File: src/rtl/trng_sample_ctrl.sv
// ---------------------------------------------------------------------------
// trng_sample_ctrl : RS-latch entropy cell controller (warm-up, sampling,
// repetition-count health test, byte packing). Macro TRNG_VN_DEBIAS_EN.
// Revision: 1.0
// ---------------------------------------------------------------------------
`default_nettype none

module trng_sample_ctrl #(
  parameter int WARMUP_CYCLES = 16,
  parameter int SAMPLE_DIV    = 4,
  parameter int REP_LIMIT     = 8
) (
  input  logic       clk,
  input  logic       rst,
  input  logic       start,
  input  logic       clear,
  input  logic       ent_in,
  output logic       ent_en,
  output logic [7:0] data,
  output logic       valid,
  input  logic       ready,
  output logic       busy,
  output logic       health_fail
);

  localparam int c_warm_w = (WARMUP_CYCLES > 1) ? $clog2(WARMUP_CYCLES) : 1;
  localparam int c_div_w  = $clog2(SAMPLE_DIV);
  localparam logic [c_warm_w-1:0] c_warm_last = c_warm_w'(WARMUP_CYCLES - 1);
  localparam logic [c_warm_w-1:0] c_warm_one  = c_warm_w'(1);
  localparam logic [c_div_w-1:0]  c_div_last  = c_div_w'(SAMPLE_DIV - 1);
  localparam logic [c_div_w-1:0]  c_div_one   = c_div_w'(1);
  localparam logic [7:0]          c_rep_limit = 8'(REP_LIMIT);

  typedef enum logic [2:0] {
    IDLE   = 3'd0,
    WARMUP = 3'd1,
    SAMPLE = 3'd2,
    OUTPUT = 3'd3,
    FAIL   = 3'd4
  } state_t;

  state_t              state_q;
  logic                sync1_q;
  logic                sync2_q;
  logic [c_warm_w-1:0] warm_q;
  logic [c_div_w-1:0]  div_q;
  logic [7:0]          rep_q;
  logic                prev_q;
  logic [2:0]          bitcnt_q;
  logic [6:0]          shift_q;
  logic [7:0]          data_q;
  logic                valid_q;
  logic                ent_en_q;
  logic                busy_q;
  logic                hf_q;
`ifdef TRNG_VN_DEBIAS_EN
  logic                pair_q;
  logic                pair_have_q;
`endif

  logic       w_tick;
  logic       w_raw;
  logic [7:0] w_rep_next;
  logic       w_trip;
  logic       w_bit_valid;
  logic       w_bit;
  logic [7:0] w_shift_next;
  logic       w_byte_done;

  // ent_in is asynchronous to clk; only the second flop is ever consumed.
  always_ff @(posedge clk or posedge rst) begin
    if (rst) begin
      sync1_q <= 1'b0;
      sync2_q <= 1'b0;
    end else begin
      sync1_q <= ent_in;
      sync2_q <= sync1_q;
    end
  end

  assign w_tick     = (state_q == SAMPLE) && (div_q == c_div_last);
  assign w_raw      = sync2_q;
  // A zero count marks "no previous sample since entering SAMPLE".
  assign w_rep_next = ((rep_q != 8'd0) && (w_raw == prev_q)) ? rep_q + 8'd1 : 8'd1;
  assign w_trip     = w_tick && (w_rep_next == c_rep_limit);

`ifdef TRNG_VN_DEBIAS_EN
  assign w_bit_valid = w_tick && pair_have_q && (pair_q != w_raw);
  assign w_bit       = pair_q;
`else
  assign w_bit_valid = w_tick;
  assign w_bit       = w_raw;
`endif

  assign w_shift_next = {shift_q, w_bit};
  assign w_byte_done  = w_bit_valid && (bitcnt_q == 3'd7);

  always_ff @(posedge clk or posedge rst) begin
    if (rst) begin
      state_q     <= IDLE;
      warm_q      <= '0;
      div_q       <= '0;
      rep_q       <= 8'd0;
      prev_q      <= 1'b0;
      bitcnt_q    <= 3'd0;
      shift_q     <= 7'd0;
      data_q      <= 8'h00;
      valid_q     <= 1'b0;
      ent_en_q    <= 1'b0;
      busy_q      <= 1'b0;
      hf_q        <= 1'b0;
`ifdef TRNG_VN_DEBIAS_EN
      pair_q      <= 1'b0;
      pair_have_q <= 1'b0;
`endif
    end else begin
      case (state_q)
        IDLE: begin
          if (start) begin
            state_q  <= WARMUP;
            ent_en_q <= 1'b1;
            busy_q   <= 1'b1;
            warm_q   <= '0;
          end
        end
        WARMUP: begin
          if (!start) begin
            state_q  <= IDLE;
            ent_en_q <= 1'b0;
            busy_q   <= 1'b0;
          end else if (warm_q == c_warm_last) begin
            state_q     <= SAMPLE;
            div_q       <= '0;
            rep_q       <= 8'd0;
            bitcnt_q    <= 3'd0;
`ifdef TRNG_VN_DEBIAS_EN
            pair_have_q <= 1'b0;
`endif
          end else begin
            warm_q <= warm_q + c_warm_one;
          end
        end
        SAMPLE: begin
          if (!start) begin
            state_q     <= IDLE;
            ent_en_q    <= 1'b0;
            busy_q      <= 1'b0;
            bitcnt_q    <= 3'd0;
            div_q       <= '0;
`ifdef TRNG_VN_DEBIAS_EN
            pair_have_q <= 1'b0;
`endif
          end else begin
            div_q <= w_tick ? '0 : div_q + c_div_one;
            if (w_tick) begin
              rep_q  <= w_rep_next;
              prev_q <= w_raw;
`ifdef TRNG_VN_DEBIAS_EN
              if (!pair_have_q) begin
                pair_q      <= w_raw;
                pair_have_q <= 1'b1;
              end else begin
                pair_have_q <= 1'b0;
              end
`endif
            end
            // A health trip wins over a byte completing on the same tick.
            if (w_trip) begin
              state_q  <= FAIL;
              ent_en_q <= 1'b0;
              busy_q   <= 1'b0;
              hf_q     <= 1'b1;
              bitcnt_q <= 3'd0;
            end else if (w_bit_valid) begin
              shift_q  <= w_shift_next[6:0];
              bitcnt_q <= bitcnt_q + 3'd1;
              if (w_byte_done) begin
                data_q  <= w_shift_next;
                valid_q <= 1'b1;
                state_q <= OUTPUT;
              end
            end
          end
        end
        OUTPUT: begin
          div_q <= '0;
          if (valid_q && ready) begin
            valid_q <= 1'b0;
            if (start) begin
              state_q <= SAMPLE;
            end else begin
              state_q  <= IDLE;
              ent_en_q <= 1'b0;
              busy_q   <= 1'b0;
            end
          end
        end
        FAIL: begin
          if (clear) begin
            state_q <= IDLE;
            hf_q    <= 1'b0;
            rep_q   <= 8'd0;
          end
        end
        default: begin
          state_q  <= IDLE;
          valid_q  <= 1'b0;
          ent_en_q <= 1'b0;
          busy_q   <= 1'b0;
        end
      endcase
    end
  end

  assign ent_en      = ent_en_q;
  assign data        = data_q;
  assign valid       = valid_q;
  assign busy        = busy_q;
  assign health_fail = hf_q;

endmodule

`default_nettype wire

File: config.mk
export PLATFORM = asap7
export DESIGN_NAME = trng_sample_ctrl
export DESIGN_NICKNAME = d
export VERILOG_FILES = /design/src/rtl/trng_sample_ctrl.sv
export SDC_FILE = /design/constraint.sdc
export NUM_CORES = 1
export LEC_CHECK = 0
export BUFFER_PORTS_ARGS = -buffer_cell BUFx4_ASAP7_75t_R
export CORE_UTILIZATION = 41
export CORNER = TC
export DETAILED_ROUTE_END_ITERATION = 8
export GPL_TIMING_DRIVEN = 1
export SLEW_MARGIN = 15
export SYNTH_ARGS = -nofsm -noshare
export SYNTH_HDL_FRONTEND = slang
export SYNTH_SLANG_ARGS = --single-unit
File: constraint.sdc
# times in ps, capacitances in fF
create_clock -name clk -period 550 [get_ports clk]
set_clock_uncertainty 5 [all_clocks]
set_input_delay 27.5 -clock clk [delete_from_list [all_inputs] [get_ports clk]]
set_output_delay 27.5 -clock clk [all_outputs]
set_load 1 [all_outputs]
==> results of run 1 <==
worst reg2reg max path, stage by stage, from the launching register on:
cell and delay [ps]:
DFFASRHQNx1 99, INVx1 45, AND3x1 45, AND4x1 75
AND3x1 102, OA21x2 47
flip-flops by register name, summed over array words and instances, names as in the netlist:
register     flops
bitcnt_q         3
busy             1
data             8
div_q            2
ent_en           1
health_fail      1
prev_q           1
rep_q            8
shift_q          7
state_q          3
sync1_q          1
sync2_q          1
valid            1
warm_q           4
worst min path at each step:
stage               cells past startpoint               endpoint  slack (ps)
global route                            3  warm_q[3]$_DFFE_PP0P_           3
finish                                  3  warm_q[3]$_DFFE_PP0P_           5
floorplan                               0      sync1_q$_DFF_PP0_          12
global placement                        1      sync1_q$_DFF_PP0_          35
detailed placement                      1      sync1_q$_DFF_PP0_          35
CTS                                     3      sync1_q$_DFF_PP0_         0.9
cell type report:
class	count	area [um2]	share of cell area, %
Clock buffer	6	0.437	1.10
Clock inverter	2	0.160	0.403
Inverter	36	1.57	3.95
Multi-Input combinational cell	154	15.9	40.0
Sequential cell	42	15.9	40.0
Tap cell	66	1.92	4.83
Tie cell	42	1.84	4.61
Timing Repair Buffer	21	2.04	5.13
power groups by stage:
stage	clock network [W]	registers (W)	logic (W)
floorplan	0	0.000101	0.000121
global placement	0	0.000109	0.000125
detailed placement	0	0.000109	0.000125
CTS	0.0000446	0.000106	0.000126
global route	0.0000468	0.000108	0.000132
finish	0.0000433	0.000107	0.000127
metrics by stage:
step           std cells  hold slack (ps)
2_1_floorplan        283             12.1
3_3_place_gp         358             35.0
3_5_place_dp         358             35.0
4_1_cts              368            0.900
5_1_grt              369             3.33
6_report             369             5.23
cell families after synthesis:
group           Yosys count  synth area share, %
simple gates             82                 21.7
xor+xnor                  1                0.465
flops                    42                 46.2
compound gates           71                 24.0
buf+inv                  45                 7.49
other cells               1                0.127
cell usage in the layout (no fill, tap or decap), types with 2 or more instances in the layout:
cell type    netlist  layout
OR2x2              3       3
OA21x2            20      20
AOI21x1           12      12
NAND2x1           25      25
AND2x2             4       4
BUFx2              5       9
OR4x1              5       5
OAI21x1            6       6
AND3x1            17      17
DFFASRHQNx1       42      42
TIEHIx1            1      42
BUFx4              0      17
AO32x1             4       4
AND4x1             5       5
OAI22x1            8       8
NOR2x1             6       6
OR3x1             13      13
AO22x1             3       3
AO211x2            2       2
AO21x1            12      12
INVx1             36      36
metal layers:
layer / vias to the layer above / global-route usage [%] / wire length, um
M3: 112 / 11.6 / 286
M4: 13 / 1.62 / 43
M6: 0 / 0 / 0
M1: 909 / - / -
M2: 1350 / 14.1 / 244
M5: 0 / 1.58 / 13
M7: - / 0 / 0
==> impl_metrics.ini, run 1 <==
[timing]
hold_viol = 0
tightest_slew_ps = 148
finalSetupViolCount = 0
setup_tns_ps = 0
drv_slew = 0
fin_crit_sh_pct = 78.9
max_freq_ghz = 2.30
layout_min_cycle_time_ps = 434
setup_slack_ps = 116
slew_headroom_pct = 53.7
rsz0062_at_grt = false

[die]
rows = 33
fp.dieH_um = 11.2
pin_count = 18
initial_core_util_pct = 42.4
die_w_um = 11.2
core_area_um2 = 81.3
die_area_um2 = 125

[finish]
fillers = 439
layout-drive-gt1-share_pct = 20.5
fin_area_um2 = 39.8
post-route-util_pct = 49.0
nNetsFinal = 308
area_growth_pct = 15.5
antennaDiodeCount = 0

[synth]
synth_area_per_cell_um2 = 0.142
synth_cell_types = 32
synthTopCellsByArea = DFFASRHQNx1 46%, NAND2x1 6.3%, OA21x2 5.9%
synth_cells = 242
synth-seq-cells = 42
synth_common_cells = 42 x DFFASRHQNx1, 36 x INVx1, 25 x NAND2x1
synth_most_common_cell = DFFASRHQNx1
synth_warnings = 1
synthFlopType = DFFASRHQNx1
synth_top_area_share_pct = 46.2
postSynth.asyncResetShare_pct = 100
yosys.area.top_type = DFFASRHQNx1
yosysSeqAreaShare_pct = 46.2
synth_area_um2 = 34.5

[power_and_ir_drop]
power_frac_seq_pct = 38.6
fin_total_pwr_w = 0.000277
power.internal_w = 0.000158
power_density_mw_per_mm2 = 6950
switching_power_w = 0.000119
clockPowerShare_pct = 15.7
power.leakage_nw = 27.7
ir_drop_v = 0.00146
switching_share_pct = 43.0
comb_power_share_pct = 45.8

[detailed_routing]
viasPerCell = 6.46
vias = 2384
drtPass1Iterations = 2
wirelength_um = 587
drc_errors = 0
initialDrtViolationCount = 48
drtAntennaViolNets = 0
wl_per_cell_um = 1.59

[cts]
cts_tree = done
postCtsSetupBuffers = 0
cts_buffers = 5
clkLatencyLatePin_ps = 55
clkTransAtPathRegs_ps = 40
cts_resized = 0
clock-root-buffer = BUFx2
htreeDepth = 2
clock-sinks = 42
cts.path.max_buffers = 2
cts_hold_buf = 2

[placement]
dp_hpwl_um = 424
gp_congestion = 0.528
dp_slack_ps = 126
port_buffers = 17
dpl_cell_area_um2 = 39.0

[setup_path]
timing.rr.end = data[1]$_DFFE_PP0P_
endpoint = data[1]$_DFFE_PP0P_
path_class = register to register
cp_cell_sequence = INVx1 -> AND3x1 -> AND4x1 -> AND3x1 -> OA21x2
max_stage_delay_ps = 100
crit_path_top_delay_cell = AND3x1
startpoint_type = register
cp-end-kind = register
worst_ep_required_time_ps = 584
critPathBufInv = 1
critPathTopFamily = simple AND/OR/NAND/NOR gates
crit_fanout = 17
r2r_cells = 5
reg2reg_slack_ps = 116
r2r_start = state_q[1]$_DFFE_PP0P_
startpoint = state_q[1]$_DFFE_PP0P_
cp.arrival_ps = 468
crit_top_cell = AND3x1
path_depth = 5

[hold_path]
hold_start = start
hold_class = input port to register

[grt]
grt_first_pass_wirelength_um = 971
grt_max_degree = 43
grt_pass1_vias = 2105
overflow = 0
grt_usage_pct = 5.92

[flow_run]
drv_cap = 0

[status]
status = finished clean
Note: power is estimated with default switching activity, not from simulation.
==> inputs of run 2 (changes only) <==
Settings changed: ABC_AREA set to 1.
Clock period 550 ps to 422 ps, I/O delays scaled along.
==> impl_metrics.ini, run 2 <==
[status]
status = finished clean

[detailed_routing]
viasPerCell = 5.87
wl_per_cell_um = 1.44
drtAntennaViolNets = 0
wl_m3_um = 287
vias = 2343
drt-m2-wl_um = 231
drc_errors = 0
wirelength_um = 573
wl_m4_um = 43
initialDrtViolationCount = 64
drtPass1Iterations = 3

[placement]
dp_slack_ps = 47.9
dp_hpwl_um = 425
dp_cells = 384
port_buffers = 17
gp_congestion = 0.515

[timing]
slew_headroom_pct = 59.7
hold_viol = 0
fin_crit_sh_pct = 90.3
max_freq_ghz = 2.63
layout_min_cycle_time_ps = 381
tightest_slew_ps = 129
setup_slack_ps = 41.1
setup_tns_ps = 0
rsz0062_at_grt = false
finalSetupViolCount = 0
drv_slew = 0

[cts]
cts_resized = 0
cts_hold_buf = 7
cts_buffers = 5
clock-root-buffer = BUFx2
clock-sinks = 42
htreeDepth = 2
clkTransAtPathRegs_ps = 45
clkLatencyLatePin_ps = 56
cts_tree = done
cts.path.max_buffers = 2
postCtsSetupBuffers = 0

[flow_run]
drv_cap = 0

[setup_path]
cp-end-kind = register
crit_top_cell = NOR2x1
worst_ep_required_time_ps = 456
cp.arrival_ps = 415
r2r_start = rep_q[3]$_DFFE_PP0P_
timing.rr.end = bitcnt_q[1]$_DFFE_PP0P_
cp_cell_sequence = NAND2x2 -> NOR2x1 -> AOI21x1 -> OAI21x1 -> OAI21x1 -> NOR2x1 -> AOI21x1 -> INVx1 -> AND2x2 -> NOR2x1
r2r_cells = 10
crit_fanout = 7
startpoint_type = register
crit_path_top_delay_cell = DFFASRHQNx1
path_class = register to register
max_stage_delay_ps = 94
reg2reg_slack_ps = 41

[hold_path]
hold_class = input port to async pin

[finish]
post-route-util_pct = 50.8
antennaDiodeCount = 0
nNetsFinal = 338
final_common_cell = INVx1
most-common-layout-cells = 60 x INVx1, 42 x DFFASRHQNx1, 42 x TIEHIx1
area_growth_pct = 18.4
fillers = 447
layout-drive-gt1-share_pct = 20.7
final_cell_count_no_fill = 399

[grt]
grt_usage_pct = 5.82
grt_first_pass_wirelength_um = 963
grt_max_degree = 43
overflow = 0
grt_pass1_vias = 2109

[die]
die_area_um2 = 127
core_area_um2 = 81.8
pin_count = 18
rows = 33
fp.dieH_um = 11.3
initial_core_util_pct = 42.9
die_w_um = 11.3

[synth]
synth_cells = 261
synth_area_per_cell_um2 = 0.135
synthTopCellsByArea = DFFASRHQNx1 45%, NOR2x1 8.7%, INVx1 7.5%
yosys.area.top_type = DFFASRHQNx1
yosysSeqAreaShare_pct = 45.3
synth_most_common_cell = INVx1
postSynth.asyncResetShare_pct = 100
synth_common_cells = 60 x INVx1, 42 x DFFASRHQNx1, 35 x NOR2x1
synth-seq-cells = 42
synth_top_area_share_pct = 45.3
synthFlopType = DFFASRHQNx1
synth_warnings = 1
synth_area_um2 = 35.1
synth_cell_types = 27

[power_and_ir_drop]
ir_drop_v = 0.00191
power.leakage_nw = 29.0
fin_total_pwr_w = 0.000388
power_density_mw_per_mm2 = 9320
run 2: changes by cell type after synthesis, moves of 10 or more:
cell,previous run,this run
OA21x2,20,10
AO21x1,12,23
INVx1,36,60
NAND2x1,25,15
AND3x1,17,7
OR3x1,13,2
NOR2x1,6,35
run 2: worst max-delay path: cells and delay by family (launching register included):
kind,cells,cell delay (ps)
simple gates,5,107
compound gates,4,128
flops,1,94
buf+inv,1,28
run 2: per-layer routing:
layer  global-route usage [%]  vias to the layer above  part of all wire, %
M5                       1.27                        0                  1.7
M3                       11.7                       90                   50
M7                          0                        -                    0
M6                          0                        0                    0
M1                          -                      918                    -
M4                       1.42                       13                  7.5
M2                       13.9                     1322                   40
run 2: cell type report:
type / count / area [um2] / area share (%)
clock buffers: 5 / 0.365 / 0.877
clock inverters: 3 / 0.248 / 0.596
inverters: 60 / 2.62 / 6.31
multi-input cells: 155 / 16.2 / 39.1
flip-flops and latches: 42 / 15.9 / 38.3
well taps: 66 / 1.92 / 4.63
tie cells: 42 / 1.84 / 4.42
repair buffers: 26 / 2.42 / 5.82
run 2: metrics by stage:
step	hold WS [ps]	area [um2]
finish	0.812	41.6
global route	5.26	41.6
CTS	4.29	41.6
detailed placement	28.7	40.5
global placement	28.7	40.5
floorplan	5.72	36.9
run 2: logic make-up after synthesis:
logic type / share of synthesized area (%)
compound gates: 18.6
xor+xnor: 2.74
buf+inv: 8.30
flops: 45.3
other cells: 0.125
simple gates: 24.9
run 2: how the worst max path moves through the flow:
stage	from	end	slack, ps	cells after the start
3_3_place_gp	rep_q[3]$_DFFE_PP0P_	bitcnt_q[2]$_DFFE_PP0P_	57	10
6_report	rep_q[3]$_DFFE_PP0P_	bitcnt_q[1]$_DFFE_PP0P_	41	10
4_1_cts	rep_q[3]$_DFFE_PP0P_	bitcnt_q[1]$_DFFE_PP0P_	42	10
5_1_grt	rep_q[3]$_DFFE_PP0P_	bitcnt_q[1]$_DFFE_PP0P_	24	10
3_5_place_dp	rep_q[3]$_DFFE_PP0P_	bitcnt_q[0]$_DFFE_PP0P_	48	10
2_1_floorplan	rep_q[3]$_DFFE_PP0P_	data[0]$_DFFE_PP0P_	70	10
run 2: report_power, final:
| part | switching, W | internal, W |
|---|---|---|
| clock | 0.0000420 | 0.0000157 |
| combinational | 0.000108 | 0.0000825 |
| sequential | 0.0000186 | 0.000121 |
| total | 0.000169 | 0.000219 |
==> inputs of run 3 (changes only) <==
Settings changed: ABC_AREA 1 to 0.
==> impl_metrics.ini, run 3 (synthesis gave the netlist of run 1 again) <==
[timing]
finalSetupViolCount = 0
rsz0062_at_grt = false
setup_tns_ps = 0
tightest_slew_ps = 123
slew_headroom_pct = 61.5
fin_crit_sh_pct = 86.6
drv_slew = 0
max_freq_ghz = 2.74
layout_min_cycle_time_ps = 366
hold_viol = 0

[grt]
m2_usage_pct = 14.7
grt_usage_pct = 6.01
grt_first_pass_wirelength_um = 982
grt_pass1_vias = 2074
overflow = 0
use_m4_pct = 1.79
busiest_layer = M2
grt_max_degree = 30
grt_use_m3_pct = 11.3

[detailed_routing]
wl_m3_um = 278
drt-m2-wl_um = 251
wirelength_um = 587
wl_per_cell_um = 1.56
drc_errors = 0
drtPass1Iterations = 3
viasPerCell = 6.35
drtAntennaViolNets = 0
initialDrtViolationCount = 57
wl_m4_um = 43
vias = 2389

[die]
initial_core_util_pct = 42.4
fp.dieH_um = 11.2
die_area_um2 = 125
die_w_um = 11.2
core_area_um2 = 81.3
pin_count = 18
rows = 33

[cts]
clock-root-buffer = BUFx2
clkLatencyLatePin_ps = 55
cts_buffers = 5
cts_resized = 0
cts.path.max_buffers = 2
htreeDepth = 2
cts_tree = done
clock-sinks = 42
clkTransAtPathRegs_ps = 40

[finish]
nNetsFinal = 315
layout-drive-gt1-share_pct = 22.3
multi_input_area_um2 = 15.9
ff_latch_area_um2 = 15.9
fillers = 447
most-common-layout-cells = 42 x DFFASRHQNx1, 42 x TIEHIx1, 36 x INVx1
antennaDiodeCount = 0
area_growth_pct = 17.4
post-route-util_pct = 49.8

[hold_path]
hold_class = input port to async pin

[placement]
gp_congestion = 0.550
dp_hpwl_um = 436
port_buffers = 17

[setup_path]
crit_fanout = 13
path_class = register to register
cp-end-kind = register
r2r_start = rep_q[5]$_DFFE_PP0P_
worst_ep_required_time_ps = 457
cp.arrival_ps = 401
startpoint_type = register
startpoint = rep_q[5]$_DFFE_PP0P_

[power_and_ir_drop]
power.leakage_nw = 28.9
ir_drop_v = 0.00238
power_density_mw_per_mm2 = 9030

[status]
status = finished clean

[flow_run]
drv_cap = 0
[run 3: critical path, cell delays in order (launching register included)]
cell and delay (ps):
DFFASRHQNx1 93, OR4x1 54, OR3x2 46, AO211x2 40, AND3x1 40, BUFx6f 33
NAND2x1 13, OA21x2 23
[run 3: path summary, 6_finish.rpt]
check	to	slack, ps	cells past startpoint
min in group clk	state_q[2]$_DFFE_PP0P_	7	4
max in group asynchronous	state_q[1]$_DFFE_PP0P_	302	4
worst max register to register	data[7]$_DFFE_PP0P_	56	7
worst max-delay path	data[7]$_DFFE_PP0P_	56	7
worst min register to register	sync2_q$_DFF_PP0_	36	1
worst min-delay path	rep_q[4]$_DFFE_PP0P_	5	3
[run 3: cell type report]
class | instances | area share, %
clock buffers | 6 | 1.08
well taps | 66 | 4.76
inverters | 36 | 3.89
clock inverters | 2 | 0.396
tie cells | 42 | 4.54
flip-flops and latches | 42 | 39.4
repair buffers | 28 | 6.63
multi-input cells | 154 | 39.4
[run 3: metal layers]
metal  share of wire [%]  vias up
M4                   7.3       13
M3                    47      108
M5                   2.4        0
M2                    43     1345
M7                     0        -
M6                     0        0
M1                     -      923
[run 3: stage by stage]
stage          total power, W  worst slack, ps  cells  hold WS, ps  area [um2]
2_1_floorplan        0.000289             92.0    283         5.72        36.3
3_3_place_gp         0.000310             66.9    363         28.6        39.5
3_5_place_dp         0.000310             65.3    363         28.7        39.5
4_1_cts              0.000367             58.9    376         4.60        40.5
5_1_grt              0.000382             49.4    376         3.19        40.5
6_report             0.000365             56.5    376         5.10        40.5
[run 3: timing repair]
action / 4_1_cts / 5_1_grt
setup buffers: 0 / 0
hold buffers: 5 / 0
endpoints found under the hold margin: 17 / 0
[run 3: power breakdown]
part           internal (W)  switching (W)  leakage [nW]
clock network     0.0000166      0.0000405         0.588
registers          0.000112      0.0000233          6.72
logic             0.0000810      0.0000920          21.6
